### config.mk
export PLATFORM = ihp-sg13g2
export DESIGN_NAME = spi_bus_arbiter_flat
export DESIGN_NICKNAME = d
export VERILOG_FILES = /design/src/rtl/spi_bus_arbiter_if.sv /design/src/rtl/spi_bus_arbiter.sv /design/src/flat_wrapper.sv
export SDC_FILE = /design/constraint.sdc
export NUM_CORES = 1
export LEC_CHECK = 0
export ABC_AREA = 1
export BUFFER_PORTS_ARGS = -buffer_cell sg13g2_buf_2
export CAP_MARGIN = 10
export CORE_ASPECT_RATIO = 0.9
export CORE_MARGIN = 25
export CORE_UTILIZATION = 35
export DETAILED_ROUTE_END_ITERATION = 10
export PLACE_DENSITY = 0.58
export SKIP_LAST_GASP = 1
export SLEW_MARGIN = 20
export SYNTH_ARGS = -nofsm -noshare
export SYNTH_HDL_FRONTEND = slang
export SYNTH_SLANG_ARGS = --single-unit
### constraint.sdc
create_clock -name clk -period 1.1 [get_ports clk]
set_input_delay 0.11 -clock clk [delete_from_list [all_inputs] [get_ports clk]]
set_output_delay 0.11 -clock clk [all_outputs]
set_load 0.005 [all_outputs]
### src/rtl/spi_bus_arbiter_if.sv
// Byte-stream request/response and SPI pin bundle for spi_bus_arbiter.
// master: the arbiter side; slave: requesters plus the external SPI device.
interface spi_bus_arbiter_if;
    logic [1:0]  req_valid;
    logic [15:0] req_data;
    logic [1:0]  req_last;
    logic [1:0]  req_ready;
    logic [1:0]  rsp_valid;
    logic [7:0]  rsp_data;
    logic [1:0]  grant;
    logic        busy;
    logic        spi_sclk;
    logic        spi_cs_n;
    logic        spi_mosi;
    logic        spi_miso;

    modport master (
        input  req_valid, req_data, req_last, spi_miso,
        output req_ready, rsp_valid, rsp_data, grant, busy,
               spi_sclk, spi_cs_n, spi_mosi
    );

    modport slave (
        output req_valid, req_data, req_last, spi_miso,
        input  req_ready, rsp_valid, rsp_data, grant, busy,
               spi_sclk, spi_cs_n, spi_mosi
    );
endinterface

### src/rtl/spi_bus_arbiter.sv
// Two-requester round-robin arbiter in front of one SPI mode-0 master port.
// Define SPI_BUS_ARBITER_LOOPBACK_EN to receive from spi_mosi instead of spi_miso.
module spi_bus_arbiter #(
    parameter int CLK_DIV = 2,
    parameter int CS_IDLE = 2
) (
    input  logic              clk,
    input  logic              rst,
    spi_bus_arbiter_if.master bus
);
    typedef enum logic [1:0] {IDLE, LOAD, SHIFT, HOLD} state_t;

    localparam logic [7:0] DIV_LAST  = 8'(CLK_DIV - 1);
    localparam logic [7:0] HOLD_LAST = 8'(CS_IDLE - 1);

    state_t      state, state_next;
    logic        owner, rr_ptr, pick;
    logic        grant_now, accept, half_end, shift_done, hold_done, rx_bit;
    logic [7:0]  div_cnt, hold_cnt, tx_sr, rx_sr, rsp_data_q;
    logic [3:0]  half_cnt;
    logic        last_q;
    logic [1:0]  grant_q, rsp_valid_q, req_ready_c;
    logic        busy_q, sclk_q, cs_n_q, mosi_q;

`ifdef SPI_BUS_ARBITER_LOOPBACK_EN
    assign rx_bit = mosi_q;
`else
    assign rx_bit = bus.spi_miso;
`endif

    // NOTE: every variable gets a default at the top of always_comb so no path leaves one unassigned and infers a latch.
    always_comb begin
        state_next  = state;
        pick        = rr_ptr;
        req_ready_c = 2'b00;
        if (bus.req_valid == 2'b01)
            pick = 1'b0;
        else if (bus.req_valid == 2'b10)
            pick = 1'b1;
        grant_now  = (state == IDLE) && (|bus.req_valid);
        accept     = (state == LOAD) && bus.req_valid[owner];
        half_end   = (div_cnt == DIV_LAST);
        shift_done = (state == SHIFT) && half_end && (half_cnt == 4'd15);
        hold_done  = (state == HOLD) && (hold_cnt == HOLD_LAST);
        if (state == LOAD)
            req_ready_c[owner] = bus.req_valid[owner];

        case (state)
            IDLE:    if (grant_now)  state_next = LOAD;
            LOAD:    if (accept)     state_next = SHIFT;
            SHIFT:   if (shift_done) state_next = last_q ? HOLD : LOAD;
            HOLD:    if (hold_done)  state_next = IDLE;
            default: state_next = IDLE;
        endcase
    end

    // NOTE: sequential state uses non-blocking assignments so every register samples pre-edge values.
    always_ff @(posedge clk) begin
        if (rst)
            state <= IDLE;
        else
            state <= state_next;
    end

    // The pointer only flips on contention, so a lone requester never steals the other's turn.
    always_ff @(posedge clk) begin
        if (rst) begin
            owner   <= 1'b0;
            rr_ptr  <= 1'b0;
            grant_q <= 2'b00;
            busy_q  <= 1'b0;
        end else if (grant_now) begin
            owner   <= pick;
            grant_q <= pick ? 2'b10 : 2'b01;
            busy_q  <= 1'b1;
            if (&bus.req_valid)
                rr_ptr <= ~pick;
        end else if (hold_done) begin
            grant_q <= 2'b00;
            busy_q  <= 1'b0;
        end
    end

    // half_cnt walks 16 half-bits: even = sclk low phase, odd = sclk high phase.
    always_ff @(posedge clk) begin
        if (rst) begin
            div_cnt     <= 8'd0;
            half_cnt    <= 4'd0;
            hold_cnt    <= 8'd0;
            tx_sr       <= 8'd0;
            rx_sr       <= 8'd0;
            last_q      <= 1'b0;
            sclk_q      <= 1'b0;
            cs_n_q      <= 1'b1;
            mosi_q      <= 1'b0;
            rsp_valid_q <= 2'b00;
            rsp_data_q  <= 8'd0;
        end else begin
            rsp_valid_q <= 2'b00;
            case (state)
                LOAD: begin
                    if (accept) begin
                        tx_sr    <= owner ? bus.req_data[15:8] : bus.req_data[7:0];
                        mosi_q   <= owner ? bus.req_data[15] : bus.req_data[7];
                        last_q   <= bus.req_last[owner];
                        cs_n_q   <= 1'b0;
                        sclk_q   <= 1'b0;
                        div_cnt  <= 8'd0;
                        half_cnt <= 4'd0;
                    end
                end
                SHIFT: begin
                    if (half_end) begin
                        div_cnt  <= 8'd0;
                        half_cnt <= half_cnt + 4'd1;
                        if (!half_cnt[0]) begin
                            sclk_q <= 1'b1;
                            rx_sr  <= {rx_sr[6:0], rx_bit};
                        end else begin
                            sclk_q <= 1'b0;
                            if (half_cnt == 4'd15) begin
                                rsp_valid_q <= owner ? 2'b10 : 2'b01;
                                rsp_data_q  <= rx_sr;
                                cs_n_q      <= last_q;
                                mosi_q      <= 1'b0;
                                hold_cnt    <= 8'd0;
                            end else begin
                                tx_sr  <= {tx_sr[6:0], 1'b0};
                                mosi_q <= tx_sr[6];
                            end
                        end
                    end else begin
                        div_cnt <= div_cnt + 8'd1;
                    end
                end
                HOLD:    hold_cnt <= hold_cnt + 8'd1;
                default: ;
            endcase
        end
    end

    assign bus.req_ready = req_ready_c;
    assign bus.rsp_valid = rsp_valid_q;
    assign bus.rsp_data  = rsp_data_q;
    assign bus.grant     = grant_q;
    assign bus.busy      = busy_q;
    assign bus.spi_sclk  = sclk_q;
    assign bus.spi_cs_n  = cs_n_q;
    assign bus.spi_mosi  = mosi_q;
endmodule

### src/flat_wrapper.sv
// flat-port wrapper written by rule: the top's interface ports become plain ports
module spi_bus_arbiter_flat 
#(
    parameter int CLK_DIV = 2,
    parameter int CS_IDLE = 2
)
  (clk, rst, bus_req_valid, bus_req_data, bus_req_last, bus_spi_miso, bus_req_ready, bus_rsp_valid, bus_rsp_data, bus_grant, bus_busy, bus_spi_sclk, bus_spi_cs_n, bus_spi_mosi);
  spi_bus_arbiter_if bus_i ();
  input  logic clk;
  input  logic rst;
  input wire logic [$bits(bus_i.req_valid)-1:0] bus_req_valid;
  input wire logic [$bits(bus_i.req_data)-1:0] bus_req_data;
  input wire logic [$bits(bus_i.req_last)-1:0] bus_req_last;
  input wire logic [$bits(bus_i.spi_miso)-1:0] bus_spi_miso;
  output wire logic [$bits(bus_i.req_ready)-1:0] bus_req_ready;
  output wire logic [$bits(bus_i.rsp_valid)-1:0] bus_rsp_valid;
  output wire logic [$bits(bus_i.rsp_data)-1:0] bus_rsp_data;
  output wire logic [$bits(bus_i.grant)-1:0] bus_grant;
  output wire logic [$bits(bus_i.busy)-1:0] bus_busy;
  output wire logic [$bits(bus_i.spi_sclk)-1:0] bus_spi_sclk;
  output wire logic [$bits(bus_i.spi_cs_n)-1:0] bus_spi_cs_n;
  output wire logic [$bits(bus_i.spi_mosi)-1:0] bus_spi_mosi;
  assign bus_i.req_valid = bus_req_valid;
  assign bus_i.req_data = bus_req_data;
  assign bus_i.req_last = bus_req_last;
  assign bus_i.spi_miso = bus_spi_miso;
  assign bus_req_ready = bus_i.req_ready;
  assign bus_rsp_valid = bus_i.rsp_valid;
  assign bus_rsp_data = bus_i.rsp_data;
  assign bus_grant = bus_i.grant;
  assign bus_busy = bus_i.busy;
  assign bus_spi_sclk = bus_i.spi_sclk;
  assign bus_spi_cs_n = bus_i.spi_cs_n;
  assign bus_spi_mosi = bus_i.spi_mosi;
  spi_bus_arbiter #(.CLK_DIV(CLK_DIV), .CS_IDLE(CS_IDLE)) u_core (.clk(clk), .rst(rst), .bus(bus_i));
endmodule
### ihp-sg13g2_excerpts/config.mk
# Some lines of ihp-sg13g2/config.mk
# A value set with ?= is a default, which the design's own settings replace.
export DONT_USE_CELLS += \
sg13g2_lgcp_1 \
sg13g2_sighold \
sg13g2_slgcp_1 \
sg13g2_dfrbp_2
export IO_PLACER_V ?= Metal2
export IO_PLACER_H ?= Metal3
export CORE_MARGIN ?= 17.5
export PLACE_DENSITY ?= 0.65
export MIN_ROUTING_LAYER    ?= Metal2
export MAX_ROUTING_LAYER    ?= Metal5
### ihp-sg13g2_excerpts/tech.lef
# Some lines of ihp-sg13g2/lef/sg13g2_tech.lef
LAYER Metal1
  TYPE ROUTING ;
  DIRECTION HORIZONTAL ;
  PITCH 0.42 ;
  WIDTH 0.16 ;
END Metal1
LAYER Metal2
  TYPE ROUTING ;
  DIRECTION VERTICAL ;
  PITCH 0.48 ;
  WIDTH 0.20 ;
END Metal2
LAYER Metal3
  TYPE ROUTING ;
  DIRECTION HORIZONTAL ;
  PITCH 0.42 ;
  WIDTH 0.20 ;
END Metal3
LAYER Metal4
  TYPE ROUTING ;
  DIRECTION VERTICAL ;
  PITCH 0.48 ;
  WIDTH 0.20 ;
END Metal4
LAYER Metal5
  TYPE ROUTING ;
  DIRECTION HORIZONTAL ;
  PITCH 0.42 ;
  WIDTH 0.20 ;
END Metal5
# Some lines of ihp-sg13g2/lef/sg13g2_stdcell.lef
SITE CoreSite
  CLASS CORE ;
  SIZE 0.48 BY 3.78 ;
END CoreSite
### ihp-sg13g2_excerpts/setRC.tcl
# Some lines of ihp-sg13g2/setRC.tcl
# Resistance in kohm and capacitance in pF, per um of wire. Final timing uses extracted values instead.
set_layer_rc -layer Metal2 -resistance 2.53519E-03 -capacitance 1.69121E-04
set_layer_rc -layer Metal3 -resistance 1.54329E-03 -capacitance 1.82832E-04
set_layer_rc -layer Metal4 -resistance 6.31424E-04 -capacitance 1.66454E-04
set_layer_rc -layer Metal5 -resistance 6.84051E-04 -capacitance 8.57431E-05
set_wire_rc -signal -resistance 2.07259E-03 -capacitance 1.73072E-04
set_wire_rc -clock -resistance 2.48603E-03 -capacitance 1.44812E-04
### ihp-sg13g2_excerpts/cells.lib
/* Parts of the Liberty data used for synthesis and timing (excerpt, values as in the source). It
   holds, for a selection of cell families, the type with the most instances after synthesis of run
   1. Some cells of the worst setup path after layout of run 1 are included. Some of that path's
   arcs have their delay table, in full. Everything else is left out. */
/* ihp-sg13g2/lib/sg13g2_stdcell_typ_1p20V_25C.lib */
library (sg13g2_stdcell_typ_1p20V_25C) {
  delay_model : table_lookup;
  capacitive_load_unit (1,pf);
  leakage_power_unit : "1pW";
  time_unit : "1ns";
  voltage_unit : "1V";
  nom_temperature : 25;
  nom_voltage : 1.2;
  operating_conditions (sg13g2_stdcell_typ_1p20V_25C) {
    process : 1;
    temperature : 25;
    voltage : 1.2;
  }
  lu_table_template (TIMING_DELAY_7x7ds1) {
    variable_1 : input_net_transition;
    variable_2 : total_output_net_capacitance;
  }
  cell (sg13g2_a21oi_1) {
    area : 9.072;
    cell_leakage_power : 114.477;
    pin (Y) {
      direction : "output";
      function : "!((A1*A2)+B1)";
      max_capacitance : 0.3;
    }
    pin (A1) {
      direction : "input";
      capacitance : 0.00301392;
    }
    pin (A2) {
      direction : "input";
      capacitance : 0.00304949;
    }
    pin (B1) {
      direction : "input";
      capacitance : 0.00287829;
    }
  }
  cell (sg13g2_dfrbpq_1) {
    area : 48.9888;
    cell_leakage_power : 510.516;
    pin (Q) {
      direction : "output";
      function : "IQ";
      max_capacitance : 0.3;
    }
    pin (CLK) {
      direction : "input";
      capacitance : 0.00276968;
    }
    pin (D) {
      direction : "input";
      capacitance : 0.00141962;
    }
    pin (RESET_B) {
      direction : "input";
      capacitance : 0.00508666;
    }
    ff (IQ,IQN) {
      clear : "RESET_B'";
      clocked_on : "CLK";
      next_state : "D";
    }
  }
  cell (sg13g2_inv_2) {
    area : 7.2576;
    pin (Y) {
      direction : "output";
      function : "!(A)";
      max_capacitance : 0.6;
      timing () {
        related_pin : "A";
        timing_sense : negative_unate;
        timing_type : combinational;
        cell_rise (TIMING_DELAY_7x7ds1) {
          index_1 ("0.0186, 0.0966, 0.174, 0.3294, 0.6408, 1.263, 2.5074");
          index_2 ("0.001, 0.0468, 0.078, 0.1296, 0.216, 0.36, 0.6");
          values ( \
            "0.0178818, 0.0843021, 0.127549, 0.198992, 0.318416, 0.517816, 0.849262", \
            "0.0336635, 0.126716, 0.171697, 0.243441, 0.362913, 0.562381, 0.893961", \
            "0.0413265, 0.160105, 0.210484, 0.285225, 0.40538, 0.604393, 0.936297", \
            "0.0504743, 0.212087, 0.275556, 0.362528, 0.490817, 0.692684, 1.02415", \
            "0.0607632, 0.287058, 0.372857, 0.486796, 0.641531, 0.862875, 1.20346", \
            "0.0707555, 0.383972, 0.507, 0.661913, 0.86813, 1.14253, 1.5285", \
            "0.0768273, 0.504002, 0.678295, 0.903117, 1.18919, 1.56176, 2.05379" \
          );
        }
      }
    }
    pin (A) {
      direction : "input";
      capacitance : 0.00567488;
    }
  }
  cell (sg13g2_nand2_1) {
    area : 7.2576;
    cell_leakage_power : 81.2456;
    pin (Y) {
      direction : "output";
      function : "!(A*B)";
      max_capacitance : 0.3;
    }
    pin (A) {
      direction : "input";
      capacitance : 0.00288593;
    }
    pin (B) {
      direction : "input";
      capacitance : 0.00297812;
    }
  }
  cell (sg13g2_nor2_1) {
    area : 7.2576;
    cell_leakage_power : 82.9235;
    pin (Y) {
      direction : "output";
      function : "!(A+B)";
      max_capacitance : 0.3;
    }
    pin (A) {
      direction : "input";
      capacitance : 0.00304068;
    }
    pin (B) {
      direction : "input";
      capacitance : 0.00291906;
    }
  }
  cell (sg13g2_nor2_2) {
    area : 10.8864;
    pin (Y) {
      direction : "output";
      function : "!(A+B)";
      max_capacitance : 0.3;
      timing () {
        related_pin : "A";
        timing_sense : negative_unate;
        timing_type : combinational;
        cell_fall (TIMING_DELAY_7x7ds1) {
          index_1 ("0.0186, 0.0966, 0.174, 0.3294, 0.6408, 1.263, 2.5074");
          index_2 ("0.001, 0.0234, 0.039, 0.0648, 0.108, 0.18, 0.3");
          values ( \
            "0.0236448, 0.0508169, 0.0683908, 0.097183, 0.145152, 0.224997, 0.357875", \
            "0.0488899, 0.091966, 0.11369, 0.145627, 0.195128, 0.275196, 0.407952", \
            "0.0630889, 0.119788, 0.147083, 0.184969, 0.24015, 0.323685, 0.457255", \
            "0.0821447, 0.160538, 0.196736, 0.246165, 0.313683, 0.409898, 0.552432", \
            "0.107761, 0.21851, 0.269656, 0.336558, 0.427792, 0.549322, 0.718819", \
            "0.140389, 0.295625, 0.369342, 0.466302, 0.592059, 0.759088, 0.979223", \
            "0.180284, 0.392225, 0.497334, 0.637543, 0.821696, 1.05597, 1.36156" \
          );
        }
      }
    }
    pin (A) {
      direction : "input";
      capacitance : 0.00580332;
    }
    pin (B) {
      direction : "input";
      capacitance : 0.00560432;
    }
  }
  cell (sg13g2_o21ai_1) {
    area : 9.072;
    cell_leakage_power : 126.64;
    pin (Y) {
      direction : "output";
      function : "!((A1+A2)*B1)";
      max_capacitance : 0.3;
    }
    pin (A1) {
      direction : "input";
      capacitance : 0.00337155;
    }
    pin (A2) {
      direction : "input";
      capacitance : 0.0033406;
    }
    pin (B1) {
      direction : "input";
      capacitance : 0.00320963;
    }
  }
}
======== Cells and area after synthesis of run 1, for the excerpt's cell types ========
instances and area
  library cell                   count  total area (um^2)
  nand2_1                        56     406.4
  dfrbpq_1                       55     2,694.4
  a21oi_1                        48     435.5
  o21ai_1                        37     335.7
  nor2_1                         35     254.0
  nor2_2                         10     108.9
  inv_2                          2      14.5
  types not in the excerpt (21)  105    898.0
  all cells                      348    5,147.3

======== Slew, load and delay along the final worst setup path of run 1 ========
With extracted wires. A load is pins plus wire; the timer also models wire resistance, so a delay can differ from the table's value at that load.
start of the path
  kind .................................... register -> register
  launch clock arrival .................... 0.2376 ns
arc by arc
  library cell  timing arc  edge in and out  wire delay to the input (ns)  slew at the input (ns)  fanout  load capacitance (pF)  arc delay (ns)  arrival at the output (ns)
  dfrbpq_2      CLK to Q    rise to rise     0.0000                        0.0489                  2       0.0113                 0.1982          0.4358
  inv_2         A to Y      rise to fall     0.0001                        0.0370                  1       0.0065                 0.0286          0.4644
  nor2_2        B to Y      fall to rise     0.0001                        0.0188                  1       0.0073                 0.0504          0.5149
  nand2_2       A to Y      rise to fall     0.0001                        0.0485                  1       0.0075                 0.0512          0.5661
  nor2_2        A to Y      fall to rise     0.0000                        0.0387                  4       0.0204                 0.1047          0.6708
  nor2_2        A to Y      rise to fall     0.0004                        0.1026                  4       0.0227                 0.0926          0.7638
  nor2_2        B to Y      fall to rise     0.0003                        0.0617                  3       0.0143                 0.0871          0.8512
  nand3_1       C to Y      rise to fall     0.0002                        0.0797                  2       0.0107                 0.1379          0.9894
  inv_2         A to Y      fall to rise     0.0001                        0.1147                  6       0.0497                 0.1384          1.1279
  nor2_2        B to Y      rise to fall     0.0005                        0.1164                  1       0.0069                 0.0549          1.1833
  nor2_2        A to Y      fall to rise     0.0001                        0.0351                  1       0.0040                 0.0534          1.2368
at the end point
  arrival ................................. 1.2369 ns
  required time ........................... 1.2243 ns
  slack ................................... -0.0126 ns

==> results by group, run 1 <==
STA
  – Final setup viols: 7
  – Max-slew violation count: 0
  – Final hold vios: 0
  – Fmax: 899 MHz
  – Worst Skew: 0.00901 ns
  – Worst-margin pin slew: 0.191 ns
  – RSZ-0062 raised after global routing: yes
  – Rel. slew slack: 92.4%
  – TNS Setup: -0.0482 ns
  – Tcrit/Tclk final: 101%
  – Max-fanout violation count: 0
  – Post-layout min period: about 1.1 ns
  – Final Worst Setup Slack: -0.0126 ns

Synthesis
  – Synth Instances: between 300 and 400
  – Synth area leaders: dfrbpq_1 (52%), a21oi_1 (8.5%), nand2_1 (7.9%)
  – Sequential cell area fraction in the yosys report: a little over half
  – Mapped Avg Cell Area: 14.8 um^2
  – Share of the synthesized area in the top cell type: between 50% and 60%
  – #FFs+latches synth: 55
  – Count of cell types in the netlist: 28
  – Synth warn: 1
  – Netlist Area Pre-Place: just over 5000 um^2
  – Largest area contributor in the netlist: dfrbpq_1

Worst hold path
  – Hold crit path type: input pin to flip-flop
  – Worst hold path depth: 2

CTS
  – CTS Root Cell: buf_4
  – Hold_buf cts: 0
  – CTS Sinks: 55
  – Clock buffer depth: 2
  – Clk slew on worst S/H paths: about 0.05 ns
  – Worst-skew pair later-pin latency: ~0.24 ns
  – H-tree depth: 3
  – TritonCTS clock tree: done
  – Total CTS buffers: 9

Layout
  – Final net count: 535
  – Area growth, synth to finish: 31.0%
  – Ant diodes: 0
  – Layout cell share with drive strength beyond 1: 24.4%
  – Final core utilization: 46.8%
  – Fill count: 900

Global route
  – Initial antenna violation count: 0
  – GRT overflow: 0
  – First-pass GRT wire length: ~16 mm
  – Largest net degree at the start of global routing: 9
  – GRT Util Overall: 4.67%
  – Vias in the first global route: 2679

Critical path
  – Crit-path max cell delay: roughly 0.2 ns
  – Family with the most delay on the worst path: simple AND/OR/NAND/NOR gates
  – Crit end category: flip-flop
  – CP Cell Sequence: inv_2 > nor2_2 > nand2_2 > nor2_2 > nor2_2 > nor2_2 > nand3_1 > inv_2 > nor2_2 > nor2_2
  – Worst path bufs/invs: 2
  – Crit-path slowest cell: dfrbpq_2
  – Crit-path max FO: 6
  – Crit-path most repeated cell: nor2_2
  – Reg2Reg Depth: 10
  – CP required: 1.22 ns
  – Startpoint Class: flip-flop
  – Crit Path Category: flip-flop to flip-flop
  – Critical Path Stages: 10
  – Arrival time at the worst endpoint: 1.24 ns

Routing
  – Routed WL: roughly 10 mm
  – Detailed Routing Iterations Pass 1: 5
  – Via-per-instance ratio: 5.11
  – WL per Instance: 19.2 um
  – DRC viols: 0
  – Vias: 2641
  – Final ANT Viol Nets: 0
  – Drt initial violations: 144

Place
  – Dpl hpwl: 7.69 mm
  – RD Place Congestion: slightly below 0.5
  – Input/output buffers: 40

Floorplan
  – Cell Rows: 30
  – Initial Util: 35.7%
  – DIE AREA: 29400 um^2
  – Core area: about 14000 um^2
  – Die X: around 180 um
  – Chip height: 165 um
  – Tapcell count: 0
  – IO Count: 41

Run status
  – Failing checks: negative setup slack
  – Outcome: finished with violations

Power
  – Pwr dens: between 800 and 900 nW/um^2
  – Leakage power: 504 nW
  – Max VDD drop: 10500 uV

Flow run
  – Max-capacitance violation count: 0
==> power breakdown <==
part | internal [W] | total [W] | switching (W)
Combinational | 0.000806 | 0.00185 | 0.00104
Sequential | 0.00309 | 0.00321 | 0.000115
Clock | 0.000366 | 0.000806 | 0.000440
==> layout by cell type (no fill, tap or decap), drive strengths merged <==
cell,Yosys,final
a21oi,49,49
a221oi,2,2
a22oi,4,4
and2,1,1
buf,10,124
dfrbpq,55,55
inv,40,41
mux2,1,1
nand2,57,57
nand2b,5,5
nand3,12,12
nand3b,2,2
nand4,8,8
nor2,45,45
nor2b,10,10
nor3,7,7
nor4,1,1
o21ai,37,37
tiehi,1,55
xnor2,1,1
==> state kept, by name, indices dropped and copies added, names as in the netlist, 2 cells and up <==
register,cells
u_core.bus.rsp_data,8
u_core.div_cnt,8
u_core.hold_cnt,8
u_core.rx_sr,8
u_core.tx_sr,7
u_core.half_cnt,3
u_core.bus.grant,2
u_core.bus.rsp_valid,2
u_core.state,2
==> cells in the mapped netlist (all sizes together) <==
| master | count |
|---|---|
| mux2 | 1 |
| nor3 | 7 |
| a221oi | 2 |
| xnor2 | 1 |
| dfrbpq | 55 |
| a21oi | 49 |
| nand2 | 57 |
| inv | 40 |
| nand2b | 5 |
| nor2b | 10 |
| o21ai | 37 |
| nor2 | 45 |
| tiehi | 1 |
| a22oi | 4 |
| nand4 | 8 |
| nor4 | 1 |
| nand3 | 12 |
| buf | 10 |
| nand3b | 2 |
| and2 | 1 |
==> repair_timing <==
item	CTS	global route
setup buffers	0	17
endpoints found under the setup margin	18	42
pin swaps	1	21
gates resized for setup	3	43
==> area by class of cell <==
class                      instances  area [um^2]  area share, %
sequential                        55         2710           40.1
tie                               55          399           5.92
clock inverter                     1         5.44         0.0807
inverter                          40          247           3.66
timing repair buffer             109          971           14.4
multi-input combinational        242         2240           33.2
clock buffer                      15          174           2.58
==> layer usage <==
layer	track usage (%)	up-vias	routed length [um]
Metal5	0	-	0
Metal4	0	0	96
Metal3	7.39	24	4310
Metal2	11.8	1145	5530
Metal1	-	1472	-
==> stage by stage <==
step           instances  hold WS, ns  area (um^2)  worst slack (ns)  total power [W]
6_report             517       0.0440         6740           -0.0126          0.00587
5_1_grt              517       0.0244         6740            -0.121          0.00621
4_1_cts              500       0.0343         6460          -0.00100          0.00560
3_5_place_dp         484        0.288         6270           -0.0580          0.00479
3_3_place_gp         484        0.284         6270           -0.0233          0.00476
2_1_floorplan        402        0.231         5550           -0.0277          0.00419
==> worst paths after layout <==
kind | start | end | slack, ns
worst min-delay path | rst | u_core.tx_sr[0]$_SDFFE_PP0P_ | 0.04
worst min register to register | u_core.tx_sr[3]$_SDFFE_PP0P_ | u_core.tx_sr[3]$_SDFFE_PP0P_ | 0.30
worst max register to register | u_core.div_cnt[0]$_SDFFE_PP0P_ | u_core.tx_sr[5]$_SDFFE_PP0P_ | -0.01
worst max-delay path | u_core.div_cnt[0]$_SDFFE_PP0P_ | u_core.tx_sr[5]$_SDFFE_PP0P_ | -0.01
==> cell families (layout without fill, tap and decap cells) <==
group,after synthesis,in the layout,synth area share [%]
other cells,1,55,0.141
compound gates,92,92,16.7
flops,55,55,52.3
mux,1,1,0.352
buf+inv,50,165,6.42
simple gates,148,148,23.8
xor+xnor,1,1,0.282
Power figures use the tool's default switching activity.
==> run 2, diff against run 1 <==
--- a/config.mk
+++ b/config.mk
@@ -18,3 +18,4 @@
 export SYNTH_ARGS = -nofsm -noshare
 export SYNTH_HDL_FRONTEND = slang
 export SYNTH_SLANG_ARGS = --single-unit
+export TNS_END_PERCENT = 20
==> results by group, run 2 (synthesis gave the netlist of run 1 again) <==
Routing
  – DRC viols: 0 (unchanged)
  – Metal4 wire len: 120 um (+25%)
  – Wl on Metal2: 5.08 mm (-8.1%)
  – Vias: 2586 (-2.1%)
  – Via-per-instance ratio: 5.09 (-0.35%)
  – Metal3 wire len: 4.36 mm (+1.3%)
  – Drt initial violations: 102 (-29%)
  – Routed WL: 9.56 mm (-3.7%)
  – WL per Instance: 18.8 um (-2.0%)
  – Final ANT Viol Nets: 0 (unchanged)
  – Detailed Routing Iterations Pass 1: 4 (-1)

Layout
  – Fin area: 6620 um^2 (-1.9%)
  – Ant diodes: 0 (unchanged)
  – Most frequent cells in the layout: tiehi (55), dfrbpq_1 (52), buf_1 (51)
  – Layout cell share with drive strength beyond 1: 20.7% (-3.7 points)
  – Most common cell after layout, fill and taps aside: tiehi
  – Area growth, synth to finish: 28.5%
  – Final net count: 532 (-0.56%)

STA
  – Fmax: 920 MHz (+2.3%)
  – Final setup viols: 0 (-7)
  – Rel. slew slack: 93.1% (+0.67 points)
  – Max-fanout violation count: 0 (unchanged)
  – Final hold vios: 0 (unchanged)
  – Worst-margin pin slew: 0.174 ns (-0.0168 ns)
  – TNS Setup: 0 ns (+0.0482 ns)
  – Max-slew violation count: 0 (unchanged)
  – Tcrit/Tclk final: 98.9% (-2.3 points)
  – Worst hold slack: 0.0526 ns (+0.00858 ns)
  – RSZ-0062 raised after global routing: yes
  – Worst Skew: 0.0112 ns (+0.00217 ns)
  – Post-layout min period: 1.09 ns (-0.0251 ns)

Floorplan
  – Tapcell count: 0 (unchanged)
  – DIE AREA: 29400 um^2 (unchanged)
  – Chip height: 165 um (unchanged)
  – Initial Util: 35.7% (unchanged)
  – Die X: 178 um (unchanged)
  – Cell Rows: 30 (unchanged)
  – Core area: 14400 um^2 (unchanged)
  – IO Count: 41 (unchanged)

Place
  – Dpl hpwl: 7.48 mm (-2.6%)
  – Dpl cell area: 6300 um^2 (+0.49%)
  – RD Place Congestion: 0.497 (+1.5%)
  – Input/output buffers: 40 (unchanged)

CTS
  – Total CTS buffers: 9 (unchanged)
  – Worst-skew pair later-pin latency: 0.24 ns (about the same)
  – CTS Root Cell: buf_4
  – Clock buffer depth: 2 (unchanged)
  – CTS Sinks: 55 (unchanged)
  – H-tree depth: 3 (unchanged)
  – Clk slew on worst S/H paths: 0.06 ns (about the same)
  – Hold_buf cts: 0 (unchanged)
  – TritonCTS clock tree: done

Global route
  – Largest net degree at the start of global routing: 9 (unchanged)
  – First-pass GRT wire length: 15.3 mm (-2.2%)
  – Initial antenna violation count: 0 (unchanged)
  – GRT Util Overall: 4.60% (-0.065 points)
  – Vias in the first global route: 2620 (-2.2%)
  – GRT overflow: 0 (unchanged)

Critical path
  – Arrival time at the worst endpoint: 1.22 ns (-0.02 ns)
  – Crit Path Category: flip-flop to flip-flop
  – Reg2Reg Depth: 10 (unchanged)
  – CP required: 1.23 ns (about the same)
  – Reg-to-reg startpoint: u_core.div_cnt[0]$_SDFFE_PP0P_
  – R2r endpoint: u_core.tx_sr[5]$_SDFFE_PP0P_
  – Crit end category: flip-flop
  – Crit-path max FO: 6 (unchanged)
  – Startpoint Class: flip-flop
  – R2r setup slk: 0.01 ns (+0.03 ns)

Power
  – Leakage power: 506 nW (+0.26%)
  – Pwr dens: 852 nW/um^2 (-2.1%)
  – Max VDD drop: 27800 uV (+170%)
  – Tot Pwr: 0.00564 W (-3.9%)

Worst hold path
  – Min-Delay Startpoint: rst
  – Hold crit path type: input pin to flip-flop
  – Worst hold path depth: 2 (unchanged)
  – WHS Endpoint: u_core.tx_sr[0]$_SDFFE_PP0P_

Flow run
  – Max-capacitance violation count: 0 (unchanged)

Run status
  – Outcome: completed
run 2: changes by cell type in the layout (fill, tap and decap cells not counted), sizes merged:
| cell | previous run | this run |
|---|---|---|
| buf | 124 | 115 |
run 2: layer usage:
| layer | GRT usage [%] | vias up | share of wire, % |
|---|---|---|---|
| Metal1 | - | 1465 | - |
| Metal2 | 10.9 | 1094 | 53 |
| Metal3 | 7.83 | 27 | 46 |
| Metal4 | 0 | 0 | 1.3 |
| Metal5 | 0 | - | 0 |
run 2: area by class of cell:
type	instances	area [um^2]
inverters	40	240
repair buffers	106	943
multi-input cells	242	2200
tie cells	55	399
flip-flops and latches	55	2700
fillers	927	7810
clock buffers	9	131
clock inverters	1	5.44
run 2: critical path, cell delays in order (launching register included):
cell and delay, ns:
dfrbpq_1 0.20, inv_2 0.04, nor2_2 0.07, nand2_2 0.06, nor2_2 0.08, nor2_2 0.06
nor2_2 0.11, nand3_1 0.14, inv_2 0.12, nor2_1 0.07, nor2_2 0.05
run 2: where the power goes:
part,internal [W],switching [W],total (W)
Combinational,0.000741,0.000967,0.00171
Clock,0.000305,0.000422,0.000727
Sequential,0.00309,0.000108,0.00320
run 2: how the worst max path moves through the flow:
stage,depth (start not counted),slack (ns),from,to
after floorplan,9,-0.03,u_core.state[1]$_SDFFE_PP0P_,u_core.tx_sr[1]$_SDFFE_PP0P_
after global placement,5,-0.002,u_core.owner$_SDFFE_PP0P_,u_core.bus.spi_mosi$_SDFFE_PP0P_
after detailed placement,5,-0.01,u_core.owner$_SDFFE_PP0P_,u_core.bus.spi_mosi$_SDFFE_PP0P_
after CTS,9,-0.01,u_core.div_cnt[5]$_SDFFE_PP0P_,u_core.hold_cnt[7]$_SDFFE_PP0P_
after global routing,10,-0.1,u_core.div_cnt[0]$_SDFFE_PP0P_,u_core.tx_sr[5]$_SDFFE_PP0P_
final,10,0.01,u_core.div_cnt[0]$_SDFFE_PP0P_,u_core.tx_sr[5]$_SDFFE_PP0P_
run 2: stage by stage:
stage                     instances  utilization [%]  setup WS (ns)
after CTS                       498             44.6        -0.0139
after global placement          488             43.7       -0.00170
after detailed placement        488             43.7       -0.00995
after floorplan                 402                -        -0.0277
after global routing            508             45.9        -0.0974
final                           508             45.9         0.0126
run 2: what timing repair did:
item,in CTS,in global routing
pin swaps,0,15
gates cloned,0,0
endpoints found under the hold margin,0,0
gates resized for setup,1,24
setup endpoints to repair,6,45
setup buffers,0,11
==> run 3, diff against run 2 <==
--- a/config.mk
+++ b/config.mk
@@ -9,7 +9,7 @@
 export BUFFER_PORTS_ARGS = -buffer_cell sg13g2_buf_2
 export CAP_MARGIN = 10
 export CORE_ASPECT_RATIO = 0.9
-export CORE_MARGIN = 25
+export CORE_MARGIN = 30
 export CORE_UTILIZATION = 35
 export DETAILED_ROUTE_END_ITERATION = 10
 export PLACE_DENSITY = 0.58
==> results by group, run 3 (synthesis gave the netlist of run 1 again) <==
Run status
  – Outcome: completed

Layout
  – Most frequent cells in the layout: buf_1 (56), tiehi (55), nand2_1 (51)
  – Most common cell after layout, fill and taps aside: buf_1
  – Fin area: 6640 um^2 (+0.41%)
  – Finished Layout Cells: 513 (+0.98%)
  – Ant diodes: 0 (unchanged)
  – Final core utilization: 46.1% (+0.19 points)
  – Fill count: 920 (-0.76%)
  – Area of the multi-input gates: 2180 um^2 (-0.74%)
  – Area growth, synth to finish: 29.0%
  – Layout cell share with drive strength beyond 1: 20.3% (-0.40 points)
  – Reg area: 2700 um^2 (+0.13%)
  – Final net count: 531 (-0.19%)

Critical path
  – CP Cell Sequence: inv_2 > nor2_2 > nand2_2 > nor2_2 > nor2_2 > nor2_2 > nand3_1 > inv_2 > nor2_1 > nor2_2
  – Crit-path max FO: 6 (unchanged)
  – Crit-path slowest cell: dfrbpq_2
  – Crit end category: flip-flop
  – Arrival time at the worst endpoint: 1.18 ns (-0.04 ns)
  – Crit-path most repeated cell: nor2_2
  – Crit Path Category: flip-flop to flip-flop
  – CP required: 1.22 ns (about the same)
  – Crit-path max cell delay: 0.20 ns (about the same)
  – Startpoint Class: flip-flop

Place
  – Input/output buffers: 40 (unchanged)
  – DP Cell Count: 485 (-0.61%)
  – Dpl hpwl: 7.92 mm (+5.9%)
  – Dpl cell area: 6290 um^2 (-0.12%)
  – RD Place Congestion: 0.506 (+1.8%)

STA
  – Max-fanout violation count: 0 (unchanged)
  – Rel. slew slack: 92.9% (-0.16 points)
  – RSZ-0062 raised after global routing: yes
  – Worst Skew: 0.00968 ns (-0.00149 ns)
  – Final setup viols: 0 (unchanged)
  – Worst-margin pin slew: 0.178 ns (+0.00395 ns)
  – Fmax: 943 MHz (+2.6%)
  – Post-layout min period: 1.06 ns (-0.0274 ns)
  – Tcrit/Tclk final: 96.4% (-2.5 points)
  – Max-slew violation count: 0 (unchanged)
  – Final hold vios: 0 (unchanged)
  – TNS Setup: 0 ns (unchanged)

Flow run
  – Max-capacitance violation count: 0 (unchanged)

Floorplan
  – DIE AREA: 32900 um^2 (+12%)
  – Die X: 188 um (+5.6%)
  – Tapcell count: 0 (unchanged)
  – Initial Util: 35.7% (unchanged)
  – Cell Rows: 30 (unchanged)
  – Chip height: 175 um (+6.1%)
  – IO Count: 41 (unchanged)
  – Core area: 14400 um^2 (unchanged)

Routing
  – Drt initial violations: 80 (-22%)
  – WL per Instance: 19.0 um (+0.92%)
  – Via-per-instance ratio: 4.97 (-2.3%)
  – Final ANT Viol Nets: 0 (unchanged)
  – Detailed Routing Iterations Pass 1: 4 (unchanged)
  – Vias: 2551 (-1.4%)
  – Routed WL: 9.75 mm (+1.9%)
  – DRC viols: 0 (unchanged)

Global route
  – First-pass GRT wire length: 15.6 mm (+2.2%)
  – Vias in the first global route: 2665 (+1.7%)
  – GRT Util Overall: 4.02% (-0.58 points)
  – Initial antenna violation count: 0 (unchanged)
  – GRT overflow: 0 (unchanged)
  – Largest net degree at the start of global routing: 9 (unchanged)

Power
  – Max VDD drop: 13100 uV (-53%)
  – Leakage power: 504 nW (-0.42%)
  – Tot Pwr: 0.00565 W (+0.27%)
  – Pwr dens: 851 nW/um^2 (-0.14%)

CTS
  – Worst-skew pair later-pin latency: 0.23 ns (about the same)
  – Clk slew on worst S/H paths: 0.05 ns (about the same)
  – Total CTS buffers: 9 (unchanged)
  – CTS Sinks: 55 (unchanged)
  – Clock buffer depth: 2 (unchanged)
  – CTS Root Cell: buf_4
  – Hold_buf cts: 0 (unchanged)
  – TritonCTS clock tree: done
  – H-tree depth: 3 (unchanged)

Worst hold path
  – Hold crit path type: input pin to flip-flop
==> run 3: where the power goes <==
part | total (W) | switching, W | internal (W)
combinational | 0.00165 | 0.000946 | 0.000706
sequential | 0.00320 | 0.000106 | 0.00309
clock | 0.000799 | 0.000433 | 0.000366
total | 0.00565 | 0.00148 | 0.00417
==> run 3: final timing paths <==
path | slack, ns | from | to | cells after the start
setup / recovery | 0.04 | u_core.div_cnt[0]$_SDFFE_PP0P_ | u_core.tx_sr[3]$_SDFFE_PP0P_ | 10
hold / removal | 0.07 | rst | u_core.hold_cnt[3]$_SDFFE_PP0P_ | 2
hold reg to reg | 0.30 | u_core.tx_sr[1]$_SDFFE_PP0P_ | u_core.tx_sr[1]$_SDFFE_PP0P_ | 2
setup reg to reg | 0.04 | u_core.div_cnt[0]$_SDFFE_PP0P_ | u_core.tx_sr[3]$_SDFFE_PP0P_ | 10
==> run 3: timing repair <==
| item | in CTS | in global routing |
|---|---|---|
| gates resized for setup | 3 | 20 |
| endpoints found under the setup margin | 17 | 37 |
| setup buffers | 2 | 10 |
| cloned | 0 | 0 |
| pin swaps | 2 | 10 |
==> run 3: layout make-up <==
| cell class | instances | share of cell area (%) |
|---|---|---|
| clock buffers | 15 | 2.62 |
| multi-input cells | 242 | 32.8 |
| clock inverters | 1 | 0.0819 |
| repair buffers | 105 | 14.1 |
| flip-flops and latches | 55 | 40.7 |
| inverters | 40 | 3.66 |
| tie cells | 55 | 6.01 |
==> run 3: per-layer routing <==
layer   vias up  GRT usage, %  wire length [um]
Metal1     1473             -                 -
Metal2     1065          9.42              5300
Metal3       13          6.92              4390
Metal4        0             0                51
Metal5        -             0                 0
==> run 3: worst max-delay path: cells and delay by family (launching register included) <==
| kind | cells | cell delay, ns |
|---|---|---|
| simple gates | 8 | 0.61 |
| flops | 1 | 0.20 |
| buf+inv | 2 | 0.14 |
==> run 3: stage by stage <==
step / setup WS (ns) / hold WS, ns
floorplan: -0.0277 / 0.231
global placement: 0.0106 / 0.289
detailed placement: -0.0204 / 0.289
CTS: -0.0111 / 0.0598
global route: -0.0500 / 0.0515
finish: 0.0400 / 0.0674
